<file path="src/rtl/ours_axi4_b_rr_resp_router.sv">
// Routes returning AXI4 B beats to the write master whose AW was granted, in AW order.
// Head-of-queue B stalls until its owner is ready; AW push is back-pressured once the tracker is full.

module icg #(
    parameter int BACKEND_DOMAIN = 0
) (
    input  logic clk,
    input  logic en,
    input  logic tst_en,
    output logic clkg
);
    logic en_lat;

    if (BACKEND_DOMAIN < 0) begin : g_bad_domain
        $error("icg: BACKEND_DOMAIN must be non-negative");
    end

    // Enable is captured while clk is low so clkg cannot glitch during the high phase.
    always_latch begin
        if (!clk) en_lat = en | tst_en;
    end

    assign clkg = clk & en_lat;
endmodule

module ours_axi4_b_rr_resp_router #(
    parameter int BACKEND_DOMAIN  = 0,
    parameter int N_INPUT         = 2,
    parameter int B_WIDTH         = 2,
    parameter int MAX_OUTSTANDING = 4,
    parameter int CNT_W           = $clog2(MAX_OUTSTANDING + 1)
) (
    input  logic                             clk,
    input  logic                             rstn,
    input  logic                             aw_push,
    input  logic [N_INPUT-1:0]               aw_src,
    output logic                             aw_push_rdy,
    input  logic                             master_bvld,
    input  logic [B_WIDTH-1:0]               master_b,
    output logic                             master_brdy,
    output logic [N_INPUT-1:0]               slave_bvld,
    output logic [N_INPUT-1:0][B_WIDTH-1:0]  slave_b,
    input  logic [N_INPUT-1:0]               slave_brdy,
    output logic [CNT_W-1:0]                 outstanding,
    output logic                             err_unexp_b,
    output logic                             err_bad_src,
    output logic                             clk_en
);
    localparam int IDX_W = (N_INPUT > 1) ? $clog2(N_INPUT) : 1;
    localparam int PTR_W = (MAX_OUTSTANDING > 1) ? $clog2(MAX_OUTSTANDING) : 1;

    if (N_INPUT < 1) begin : g_bad_n
        $error("N_INPUT must be >= 1");
    end
    if (MAX_OUTSTANDING < 1) begin : g_bad_depth
        $error("MAX_OUTSTANDING must be >= 1");
    end

    logic             clkg;
    logic [IDX_W-1:0] mem [MAX_OUTSTANDING];
    logic [PTR_W-1:0] wr_ptr;
    logic [PTR_W-1:0] rd_ptr;
    logic [CNT_W-1:0] count;
    logic             empty;
    logic             full;
    logic             push_acc;
    logic             pop;
    logic [IDX_W-1:0] src_idx;
    logic [IDX_W-1:0] head;
    logic [N_INPUT-1:0] head_oh;

    assign clk_en = ~rstn | aw_push | ~empty | master_bvld;

    icg #(
        .BACKEND_DOMAIN(BACKEND_DOMAIN)
    ) u_icg (
        .clk    (clk),
        .en     (clk_en),
        .tst_en (1'b0),
        .clkg   (clkg)
    );

    assign empty       = (count == '0);
    assign full        = (count == CNT_W'(MAX_OUTSTANDING));
    assign aw_push_rdy = ~full;
    assign outstanding = count;
    assign push_acc    = aw_push & aw_push_rdy;

    // Lowest set bit wins; an all-zero grant falls back to index 0.
    always_comb begin
        src_idx = '0;
        for (int i = N_INPUT - 1; i >= 0; i--) begin
            if (aw_src[i]) src_idx = IDX_W'(i);
        end
    end

    assign head = mem[rd_ptr];

    always_comb begin
        head_oh = '0;
        for (int i = 0; i < N_INPUT; i++) begin
            head_oh[i] = (head == IDX_W'(i));
        end
    end

    always_comb begin
        for (int i = 0; i < N_INPUT; i++) begin
            slave_b[i] = master_b;
        end
    end

    assign slave_bvld  = {N_INPUT{master_bvld & ~empty}} & head_oh;
    assign master_brdy = ~empty & (|(head_oh & slave_brdy));
    assign pop         = master_bvld & master_brdy;

    always_ff @(posedge clkg) begin
        if (push_acc) mem[wr_ptr] <= src_idx;
    end

    always_ff @(posedge clkg) begin
        if (!rstn) begin
            wr_ptr <= '0;
            rd_ptr <= '0;
            count  <= '0;
        end else begin
            if (push_acc) begin
                wr_ptr <= (wr_ptr == PTR_W'(MAX_OUTSTANDING - 1)) ? '0 : wr_ptr + 1'b1;
            end
            if (pop) begin
                rd_ptr <= (rd_ptr == PTR_W'(MAX_OUTSTANDING - 1)) ? '0 : rd_ptr + 1'b1;
            end
            if (push_acc && !pop) begin
                count <= count + 1'b1;
            end else if (pop && !push_acc) begin
                count <= count - 1'b1;
            end
        end
    end

    // Both flags only set while clk_en is high, so the gated clock never misses them.
    always_ff @(posedge clkg) begin
        if (!rstn) begin
            err_unexp_b <= 1'b0;
            err_bad_src <= 1'b0;
        end else begin
            if (master_bvld && empty) err_unexp_b <= 1'b1;
            if (push_acc && !$onehot(aw_src)) err_bad_src <= 1'b1;
        end
    end
endmodule

</file>
<file path="config.mk">
export PLATFORM = asap7
export DESIGN_NAME = ours_axi4_b_rr_resp_router
export DESIGN_NICKNAME = d
export VERILOG_FILES = /design/src/rtl/ours_axi4_b_rr_resp_router.sv
export SDC_FILE = /design/constraint.sdc
export NUM_CORES = 1
export LEC_CHECK = 0
export ABC_AREA = 1
export BUFFER_PORTS_ARGS = -buffer_cell BUFx2_ASAP7_75t_R
export CAP_MARGIN = 5
export CORE_MARGIN = 0.75
export CORE_UTILIZATION = 50
export CORNER = TC
export CTS_BUF_LIST = BUFx8_ASAP7_75t_R
export CTS_CLUSTER_DIAMETER = 50
export CTS_CLUSTER_SIZE = 16
export DETAILED_ROUTE_END_ITERATION = 12
export PLACE_DENSITY = 0.81
export REMOVE_ABC_BUFFERS = 1
export SLEW_MARGIN = 30
export SYNTH_ARGS = -nofsm -noshare
export SYNTH_HDL_FRONTEND = slang
export SYNTH_HIERARCHICAL = 1
export SYNTH_MINIMUM_KEEP_SIZE = 0
export SYNTH_SLANG_ARGS = --single-unit
</file>
<file path="constraint.sdc">
# times in ps, capacitances in fF
create_clock -name vclk -period 89
set_input_delay 8.9 -clock vclk [all_inputs]
set_output_delay 8.9 -clock vclk [all_outputs]
set_load 2 [all_outputs]
</file>
# Word level (Yosys, flattened, before mapping)
# Memory sizes are Yosys's and may differ from the RTL's. A register that Yosys moved wholly into a read port is not among the register bits.
# Cells that the tools add are included.
[word_totals] romBits=0 n_memories=1 ram_bits=4 out_inout_bits=14 inputBits=10 ff_bits=9 latchBits=1 word_cells=51
[op_classes] n_bitwise=14 n_addsub=5 shifts=0 muxes=11 div=0 n_mul=0 order_cmp=0 n_reduce_logical=10 n_eq_ne=4
[mem_list] name="mem" depth=4 width=1 read_ports=1 rd_ports_with_merged_regs=1 wr=1 line_no="60" source="logic [IDX_W-1:0] mem [MAX_OUTSTANDING];"
[op_table] cell="two-way mux 2 bit" n=4
[op_table] cell="two-way mux 3 bit" n=2
[op_table] cell="bitwise AND 1 bit" n=5
[op_table] cell="two-way mux 1 bit" n=5
[op_table] cell="adder 2 x 1 -> 2 bit, second input constant" n=2
[op_table] cell="bitwise AND 2 bit" n=2
[op_table] cell="equality test 2 bit, second input constant" n=2
[op_table] cell="logical AND 1 bit" n=4
[op_table] cell="inverter 1 bit" n=4
[op_table] cell="adder 3 x 1 -> 3 bit, second input constant" n=1
[op_table] cell="equality test 3 bit, second input constant" n=1
[op_table] cell="zero test 1 bit" n=3
[op_table] cell="zero test 3 bit" n=1
[op_table] cell="OR 1 bit" n=3
[op_table] cell="subtractor 3 x 1 -> 3 bit, second input constant" n=1
[op_table] cell="adder 1 x 1 -> 2 bit" n=1
[op_table] cell="equality test 2 x 1 -> 1 bit, second input constant" n=1
[op_table] cell="nonzero test 2 bit" n=1
[op_table] cell="OR reduction 2 bit" n=1

# Longest topological paths before layout
# Gate-level depths: netlist (run 1).
[depth] ltp_word=8 ltp_mapped=11 ltp_nobuf=10

# By module
# The synthesis (run 1) kept the hierarchy.
[modules_own_cells] module="ours_axi4_b_rr_resp_router" area_per_inst_um2=15.017 cells_each=129 n_inst=1
[modules_own_cells] module="icg" area_per_inst_um2=0.569 cells_each=5 n_inst=1

==> results of run 1 <==
[timing repair]
item | 4_1_cts | 5_1_grt
setup buffers | 1 | 2
endpoints found under the setup margin | 4 | 4
resized for setup | 33 | 1
gates cloned | 0 | 0
pin swaps | 3 | 3
[critical path, delay by kind of cell]
| family | cells | cell delay [ps] |
|---|---|---|
| AND/OR/NAND/NOR | 1 | 41 |
| buffers and inverters | 3 | 40 |
[cell type report]
cell class / instances / share of cell area (%)
inverter: 29 / 8.569
timing repair buffer: 27 / 15.99
sequential: 16 / 24.10
multi-input combinational: 80 / 44.99
tap: 40 / 6.121
tie: 1 / 0.2295
[power groups by stage]
| stage | Combinational (mW) | Clock (mW) | Sequential, mW |
|---|---|---|---|
| 3_3_place_gp | 0.0821 | 0 | 0.0274 |
| 4_1_cts | 0.0979 | 0 | 0.0275 |
| 5_1_grt | 0.105 | 0 | 0.0279 |
| 2_1_floorplan | 0.0584 | 0 | 0.0270 |
| 6_report | 0.0996 | 0 | 0.0275 |
| 3_5_place_dp | 0.0832 | 0 | 0.0275 |
[metrics by stage]
step	hold WS [ps]	std cells	cell area [um^2]	util (%)
6_report	17.87	193	19.06	63.45
5_1_grt	17.87	193	19.06	63.45
2_1_floorplan	17.80	126	14.70	-
3_5_place_dp	17.87	190	17.70	58.93
4_1_cts	17.87	191	18.82	62.67
3_3_place_gp	17.87	190	17.70	58.93
[layer usage]
metal  routed length [um]  vias up
M3                    128       32
M2                     86      510
M6                      0        0
M7                      0        -
M4                     11        8
M1                      -      445
M5                      3        3
[synth_stat cells, types with 4 or more instances]
cell,instances
AND3x1,7
OAI21x1,10
NOR2x2,4
DFFHQNx1,15
OA21x2,4
NAND2x1,11
INVx1,20
BUFx2,5
NOR2x1,10
INVx2,7
AOI21x1,9
AND2x4,4
[kinds of logic after synthesis]
| logic type | synth area share [%] |
|---|---|
| latches | 1.403 |
| and+or+nand+nor | 34.80 |
| xor gates and xnor gates | 1.029 |
| other | 0.2806 |
| buffers and inverters | 15.25 |
| AOI/OAI and AO/OA | 19.18 |
| DFF | 28.06 |
[worst max path at each step]
| stage | startpoint | end | slack (ps) | cells past startpoint |
|---|---|---|---|---|
| global route | rstn | clk_en | -14 | 4 |
| finish | rstn | clk_en | -11 | 4 |
| global placement | master_bvld | slave_bvld[1] | -24 | 5 |
| detailed placement | master_bvld | slave_bvld[0] | -24 | 5 |
| CTS | rstn | clk_en | -12 | 4 |
| floorplan | master_bvld | slave_bvld[0] | 15 | 3 |
==> results.md, run 1 <==
* Max incr delay on CP at 41 ps
* Most Crowded Layer GR: M3
* Synth top area cells: DFFHQNx1, OAI21x1, AOI21x1
* Top Ports at 24
* Cell variety after synth at 30
* Vias at ~1000
* Chip height at approximately 7 um
* Core Area at roughly 30 um^2
* Antenna viol nets, final at 0
* Largest net degree at the start of global routing at 16
* Multi-input gate area at about 8.6 um^2
* Endpoints left unconstrained at 22
* Die area at 50.17 um^2
* Highest-count cells in the layout ignoring fill and taps: INVx1, DFFHQNx1, BUFx3
* Seq pwr share at a little over a fifth
* Rel. slew slack at 68.31%
* Drt first-iter violations at 9
* Power Total at approximately 0.13 mW
* Ant diodes at 0
* Synthesis-stage register bit count at 16
* Vias/cell at ~5.2
* Hold Path Class: in -> out
* Arrival time worst endpoint at around 91 ps
* Grt total ovfl at 0
* Post-synth top area cell: DFFHQNx1
* Commonest non-fill, non-tap cell in the layout: INVx1
* Startpoint Class: primary input
* Initial core utilization at between 50% and 60%
* Critical Path Fanout Max at 2
* Clock share of power at 0%
* Register pins left without a clock at 16
* Share of layout cells above drive strength 1 at 41.83%
* All-layer global routing usage at under 10%
* Slew @ Worst Pin at 101.4 ps
* Critical-path top delay cell: OR4x1
* Fill cell count at ~170
* DRT Pass-1 Iters at 2
* Psw at ~0.054 mW
* Pins over their slew limit at 0
* Wire length of the first global-routing pass at 400 um
* Max-cap viol count at 0
* Hold Path Cell Cnt at 0
* Worst setup margin at -10.60 ps
* Min-delay src: master_b[0]
* Sequential cell area at between 4 and 5 um^2
* TNS Setup at -23.52 ps
* Setup slack at placement at -24.43 ps
* Die Wd at just over 7 um
* Async S/R FF share, synth at 0%
* M2 Track Usage GR at around an eighth
* Crit path cell chain: BUFx12f, INVx3, OR4x1, BUFx3
* Hold endpoint: slave_b[0]
* DP HPWL at approximately 190 um
* Switching share of power at between 40% and 50%
* GRT M3 Usage at between 10 and 15%
* Vias in the first global route at ~1000
* Port buffer count at 18
* Layout area overhead at 22.26%
* Finish-stage setup viols at 4
* RePlAce Congestion at 0.4929
* Period utilisation layout at 111.9%
* Comb pwr share at approximately four fifths
* Pwr/cell area at roughly 6700 nW/um^2
* Crit path kind: in -> out
* Post-Syn Area per Cell at between 0.1 and 0.15 um^2
* F_max at 10040 MHz
* Unrepaired setup endpoints after global routing: yes
* Top FF cell, synth: DFFHQNx1
* Required @ worst endpoint at 80 ps
* Leak pwr at 17.86 nW
* FP Rows at 20
* Final #Nets at approximately 170
* Min Tclk post-route at ~100 ps
* Synth top area share at ~28%
* Drt drc at 0
* Routed length per instance at roughly 1.2 um
* Status: finished with violations
* Hold-fix buffers at CTS at 0
* Cells after synthesis at ~130
* Critical Path End Type: output pin
* Peak supply drop at between 0.003 and 0.004 V
* M4 GRT Util at 0.5882%
* Internal at between 0.07 and 0.08 mW
* Synth Warn # at 33
* Final Hold Fails at 0
* Violated checks: setup timing
* Cell Area, Synth at 15.59 um^2
* DRT Wirelength at ~230 um
Note: power is estimated with default switching activity, not from simulation.
==> run 2: changes to the inputs <==
--- a/config.mk
+++ b/config.mk
@@ -13,7 +13,7 @@
 export CORNER = TC
 export CTS_BUF_LIST = BUFx8_ASAP7_75t_R
 export CTS_CLUSTER_DIAMETER = 50
-export CTS_CLUSTER_SIZE = 16
+export CTS_CLUSTER_SIZE = 24
 export DETAILED_ROUTE_END_ITERATION = 12
 export PLACE_DENSITY = 0.81
 export REMOVE_ABC_BUFFERS = 1
==> constraint.sdc (replaced) <==
# times in ps, capacitances in fF
create_clock -name vclk -period 130
set_input_delay 13 -clock vclk [all_inputs]
set_output_delay 13 -clock vclk [all_outputs]
set_load 2 [all_outputs]
==> results.md, run 2 (synthesis results as in run 1) <==
* Ant diodes at 0 (unchanged)
* Finish-stage setup viols at 0 (-4)
* DRT Wirelength at 207 um (-10%)
* Required @ worst endpoint at 117 ps (+37 ps)
* FP Rows at 20 (unchanged)
* Peak supply drop at 0.002031 V (-39%)
* Wire length of the first global-routing pass at 385 um (-3.8%)
* Final #Nets at 157 (-4.8%)
* Die area at 50.17 um^2 (unchanged)
* Hold Path Class: in -> out
* Slew @ Worst Pin at 102.1 ps (+0.7372 ps)
* Top Ports at 24 (unchanged)
* Final Hold Fails at 0 (unchanged)
* Multi-input gate area at 8.573 um^2 (unchanged)
* Port buffer count at 18 (unchanged)
* Post-CTS sizing at 0 (-100%)
* TNS Setup at 0 ps (+23.52 ps)
* Highest-count cells in the layout ignoring fill and taps: INVx1, BUFx2, DFFHQNx1
* Setup bufs post-CTS at 0 (-1)
* DP HPWL at 189.9 um (-2.3%)
* Commonest non-fill, non-tap cell in the layout: INVx1
* Drt first-iter violations at 10 (+1)
* Fill cell count at 164 (-4.1%)
* Cell area after layout at 17.26 um^2 (-9.4%)
* Endpoints left unconstrained at 22 (unchanged)
* Vias/cell at 5.211 (+0.77%)
* Startpoint Class: primary input
* Routed length per instance at 1.119 um (-6.1%)
* Unrepaired setup endpoints after global routing: no
* Register pins left without a clock at 16 (unchanged)
* Period utilisation layout at a little over 90%
* Max-cap viol count at 0 (unchanged)
* Power Total at 0.07202 mW (-43%)
* Status: complete, no violations
* Arrival time worst endpoint at 108 ps (+18 ps)
* Drt drc at 0 (unchanged)
* Post-DP Area at 17.26 um^2 (-2.5%)
* Largest net degree at the start of global routing at 16 (unchanged)
* Layout area overhead at 10.76%
* All-layer global routing usage at 5.481% (-0.44 points)
* Chip height at 7.083 um (unchanged)
* Initial core utilization at 51.89% (unchanged)
* Leak pwr at 14.70 nW (-18%)
* Crit path kind: in -> out
* RePlAce Congestion at 0.4991 (+1.3%)
* Placed cells at 185 (-2.6%)
* DRT Pass-1 Iters at 2 (unchanged)
* Sequential cell area at 4.593 um^2 (unchanged)
* Core Area at 30.03 um^2 (unchanged)
* Min Tclk post-route at between 100 and 150 ps
* Vias in the first global route at 1037 (+3.8%)
* Pins over their slew limit at 0 (unchanged)
* F_max at 8238 MHz
* Non-Filler Instances at 185 (-4.1%)
* Rel. slew slack at 68.08% (-0.23 points)
* Vias at 964 (-3.4%)
* Hold-fix buffers at CTS at 0 (unchanged)
* Final core occ at 57.48% (-6.0 points)
* Die Wd at 7.083 um (unchanged)
* Antenna viol nets, final at 0 (unchanged)
* Pwr/cell area at 4172 nW/um^2 (-37%)
* Share of layout cells above drive strength 1 at 35.86% (-6.0 points)
* Critical Path End Type: output pin
* Grt total ovfl at 0 (unchanged)
* Critical Path Fanout Max at 4 (+2)
-- run 2: final timing paths --
path	slack, ps	cells past startpoint	to	start
setup / recovery	9	5	slave_bvld[1]	master_bvld
hold / removal	26	0	slave_b[0]	master_b[0]
-- run 2: power breakdown --
part / switching (mW) / total [mW] / internal (mW)
combinational: 0.0304 / 0.0532 / 0.0229
clock: 0 / 0 / 0
sequential: 0.00414 / 0.0188 / 0.0146
-- run 2: layer usage --
layer,track usage (%),wire length (um),vias to the layer above
M1,-,-,429
M2,11.76,83,492
M3,13.23,106,32
M4,0.5882,12,8
M5,0.2609,4,3
M6,0.2649,0,0
M7,0,0,-
-- run 2: area by class of cell --
type	count	area share [%]
inverter	29	8.615
multi-input combinational	80	49.66
sequential	16	26.60
tap	40	6.757
tie	1	0.2534
timing repair buffer	19	8.108
-- run 2: metrics by stage --
stage | worst slack, ps | hold WS [ps]
after floorplan | 47.76 | 26.00
after global placement | 8.511 | 26.07
after detailed placement | 7.142 | 26.07
after CTS | 7.144 | 26.07
after global routing | 2.323 | 26.07
final | 8.613 | 26.07
-- run 2: worst max-delay path, cell delays in order --
cell and delay [ps]:
BUFx2 17, INVx1 13, NOR2x2 17, AND3x1 27
BUFx2 21
==> run 3: changes to the inputs <==
--- a/config.mk
+++ b/config.mk
@@ -13,10 +13,11 @@
 export CORNER = TC
 export CTS_BUF_LIST = BUFx8_ASAP7_75t_R
 export CTS_CLUSTER_DIAMETER = 50
-export CTS_CLUSTER_SIZE = 24
+export CTS_CLUSTER_SIZE = 14
 export DETAILED_ROUTE_END_ITERATION = 12
 export PLACE_DENSITY = 0.81
 export REMOVE_ABC_BUFFERS = 1
+export SETUP_SLACK_MARGIN = 40.0
 export SLEW_MARGIN = 30
 export SYNTH_ARGS = -nofsm -noshare
 export SYNTH_HDL_FRONTEND = slang
==> results.md, run 3 (synthesis results as in run 1) <==
* Final Hold Fails at 0 (unchanged)
* Finish-stage setup viols at 0 (unchanged)
* Register pins left without a clock at 16 (unchanged)
* Peak supply drop at 0.002391 V (+18%)
* Endpoints left unconstrained at 22 (unchanged)
* Leak pwr at 17.90 nW (+22%)
* CP bufs+invs at 3 (unchanged)
* Max-cap viol count at 0 (unchanged)
* Multi-input gate area at 8.573 um^2 (unchanged)
* RePlAce Congestion at 0.4991 (unchanged)
* Vias at 1015 (+5.3%)
* Crit path kind: in -> out
* Vias/cell at 5.286 (+1.5%)
* DRT Wirelength at 225 um (+8.7%)
* Sequential cell area at 4.593 um^2 (unchanged)
* Critical Path Fanout Max at 2 (-2)
* All-layer global routing usage at 5.746% (+0.27 points)
* TNS Setup at 0 ps (unchanged)
* Drt first-iter violations at 15 (+5)
* Cell family with most CP delay: simple AND/OR/NAND/NOR gates
* M4 GRT Util at 0.5882% (unchanged)
* DP HPWL at 189.9 um (unchanged)
* Final #Nets at 164 (+4.5%)
* Hold-fix buffers at CTS at 0 (unchanged)
* Rel. slew slack at 68.06% (about the same)
* Antenna viol nets, final at 0 (unchanged)
* Top Ports at 24 (unchanged)
* Grt total ovfl at 0 (unchanged)
* Fill cell count at 165 (+0.61%)
* Chip height at 7.083 um (unchanged)
* Critical-path top delay cell: OR4x1
* Max incr delay on CP at 41 ps (+14 ps)
* Min Tclk post-route at 107.0 ps (-14.38 ps)
* Vias in the first global route at 1058 (+2.0%)
* Power Total at 0.08764 mW (+22%)
* Highest-count cells in the layout ignoring fill and taps: INVx1, DFFHQNx1, NAND2x1, BUFx3
* Commonest non-fill, non-tap cell in the layout: INVx1
* Cell area after layout at 19.09 um^2 (+11%)
* Port buffer count at 18 (unchanged)
* Crit path cell chain: BUFx12f, INVx3, OR4x1, BUFx3
* Wire length of the first global-routing pass at 400 um (+3.9%)
* FP Rows at 20 (unchanged)
* Period utilisation layout at 82.32% (-11 points)
* Startpoint Class: primary input
* Die area at 50.17 um^2 (unchanged)
* Unrepaired setup endpoints after global routing: yes
* Pwr/cell area at 4592 nW/um^2 (+10%)
* Worst setup margin at 22.99 ps (+14.38 ps)
* Routed length per instance at 1.172 um (+4.7%)
* Critical Path End Type: output pin
* Hold Path Class: in -> out
* Switching share of power at 42.09% (-5.8 points)
* Initial core utilization at 51.89% (unchanged)
* Comb pwr share at 78.6% (+4.7 points)
* Post-DP Area at 17.26 um^2 (unchanged)
* Share of layout cells above drive strength 1 at 41.45% (+5.6 points)
* Die Wd at 7.083 um (unchanged)
* Layout area overhead at 22.45%
* Pins over their slew limit at 0 (unchanged)
* Setup slack at placement at 7.142 ps (unchanged)
* Seq pwr share at 21.4% (-4.7 points)
* Required @ worst endpoint at 117 ps (about the same)
* Status: complete, no violations
* Most Crowded Layer GR: M3
* Ant diodes at 0 (unchanged)
* M2 Track Usage GR at 12.06% (+0.31 points)
* Slew @ Worst Pin at 102.2 ps (+0.06833 ps)
* Core Area at 30.03 um^2 (unchanged)
* Clock share of power at 0% (unchanged)
* Internal at 0.05074 mW (+35%)
* Largest net degree at the start of global routing at 16 (unchanged)
* GRT M3 Usage at 13.87% (+0.64 points)
* Psw at 0.03688 mW (+6.9%)
* F_max at 9345 MHz (+13%)
* DRT Pass-1 Iters at 2 (unchanged)
* Drt drc at 0 (unchanged)
* Arrival time worst endpoint at 94 ps (-14 ps)
## run 3: cell types whose count changed in the layout (fill, tap and decap cells not counted)
| cell | before | now |
|---|---|---|
| BUFx12f | 0 | 5 |
| BUFx3 | 1 | 11 |
| BUFx2 | 18 | 9 |
| INVx5 | 0 | 1 |
| INVx3 | 0 | 3 |
| BUFx6f | 0 | 1 |
| INVx1 | 20 | 16 |
## run 3: per-layer routing
metal | wire (um) | share of wire [%]
M2 | 85 | 38
M3 | 119 | 53
M4 | 14 | 6.2
M5 | 6 | 2.7
M6 | 0 | 0
M7 | 0 | 0
## run 3: power groups by stage
| stage | logic [mW] | clock network [mW] | registers, mW |
|---|---|---|---|
| 2_1_floorplan | 0.0400 | 0 | 0.0185 |
| 4_1_cts | 0.0661 | 0 | 0.0188 |
| 5_1_grt | 0.0726 | 0 | 0.0191 |
| 3_3_place_gp | 0.0530 | 0 | 0.0187 |
| 3_5_place_dp | 0.0539 | 0 | 0.0188 |
| 6_report | 0.0689 | 0 | 0.0188 |
## run 3: final cells by class
type                       count  area share [%]
tie                            1          0.2292
sequential                    16           24.06
inverter                      29           8.556
multi-input combinational     80           44.92
tap                           40           6.112
timing repair buffer          26           16.12
## run 3: final timing paths
| check | startpoint | endpoint | depth (start not counted) |
|---|---|---|---|
| hold / removal | master_b[0] | slave_b[0] | 0 |
| setup / recovery | rstn | clk_en | 4 |
## run 3: what timing repair did
item                       CTS  global route
cloned                       0             0
setup endpoints to repair    4             4
resized for setup           33             2
pin swaps                    4             2
setup buffers                3             4
## run 3: metrics by stage
stage               hold slack, ps  utilization [%]  instances
floorplan                    26.00                -        126
global placement             26.07            57.48        185
detailed placement           26.07            57.48        185
CTS                          26.07            62.14        188
global route                 26.07            63.54        192
finish                       26.07            63.54        192
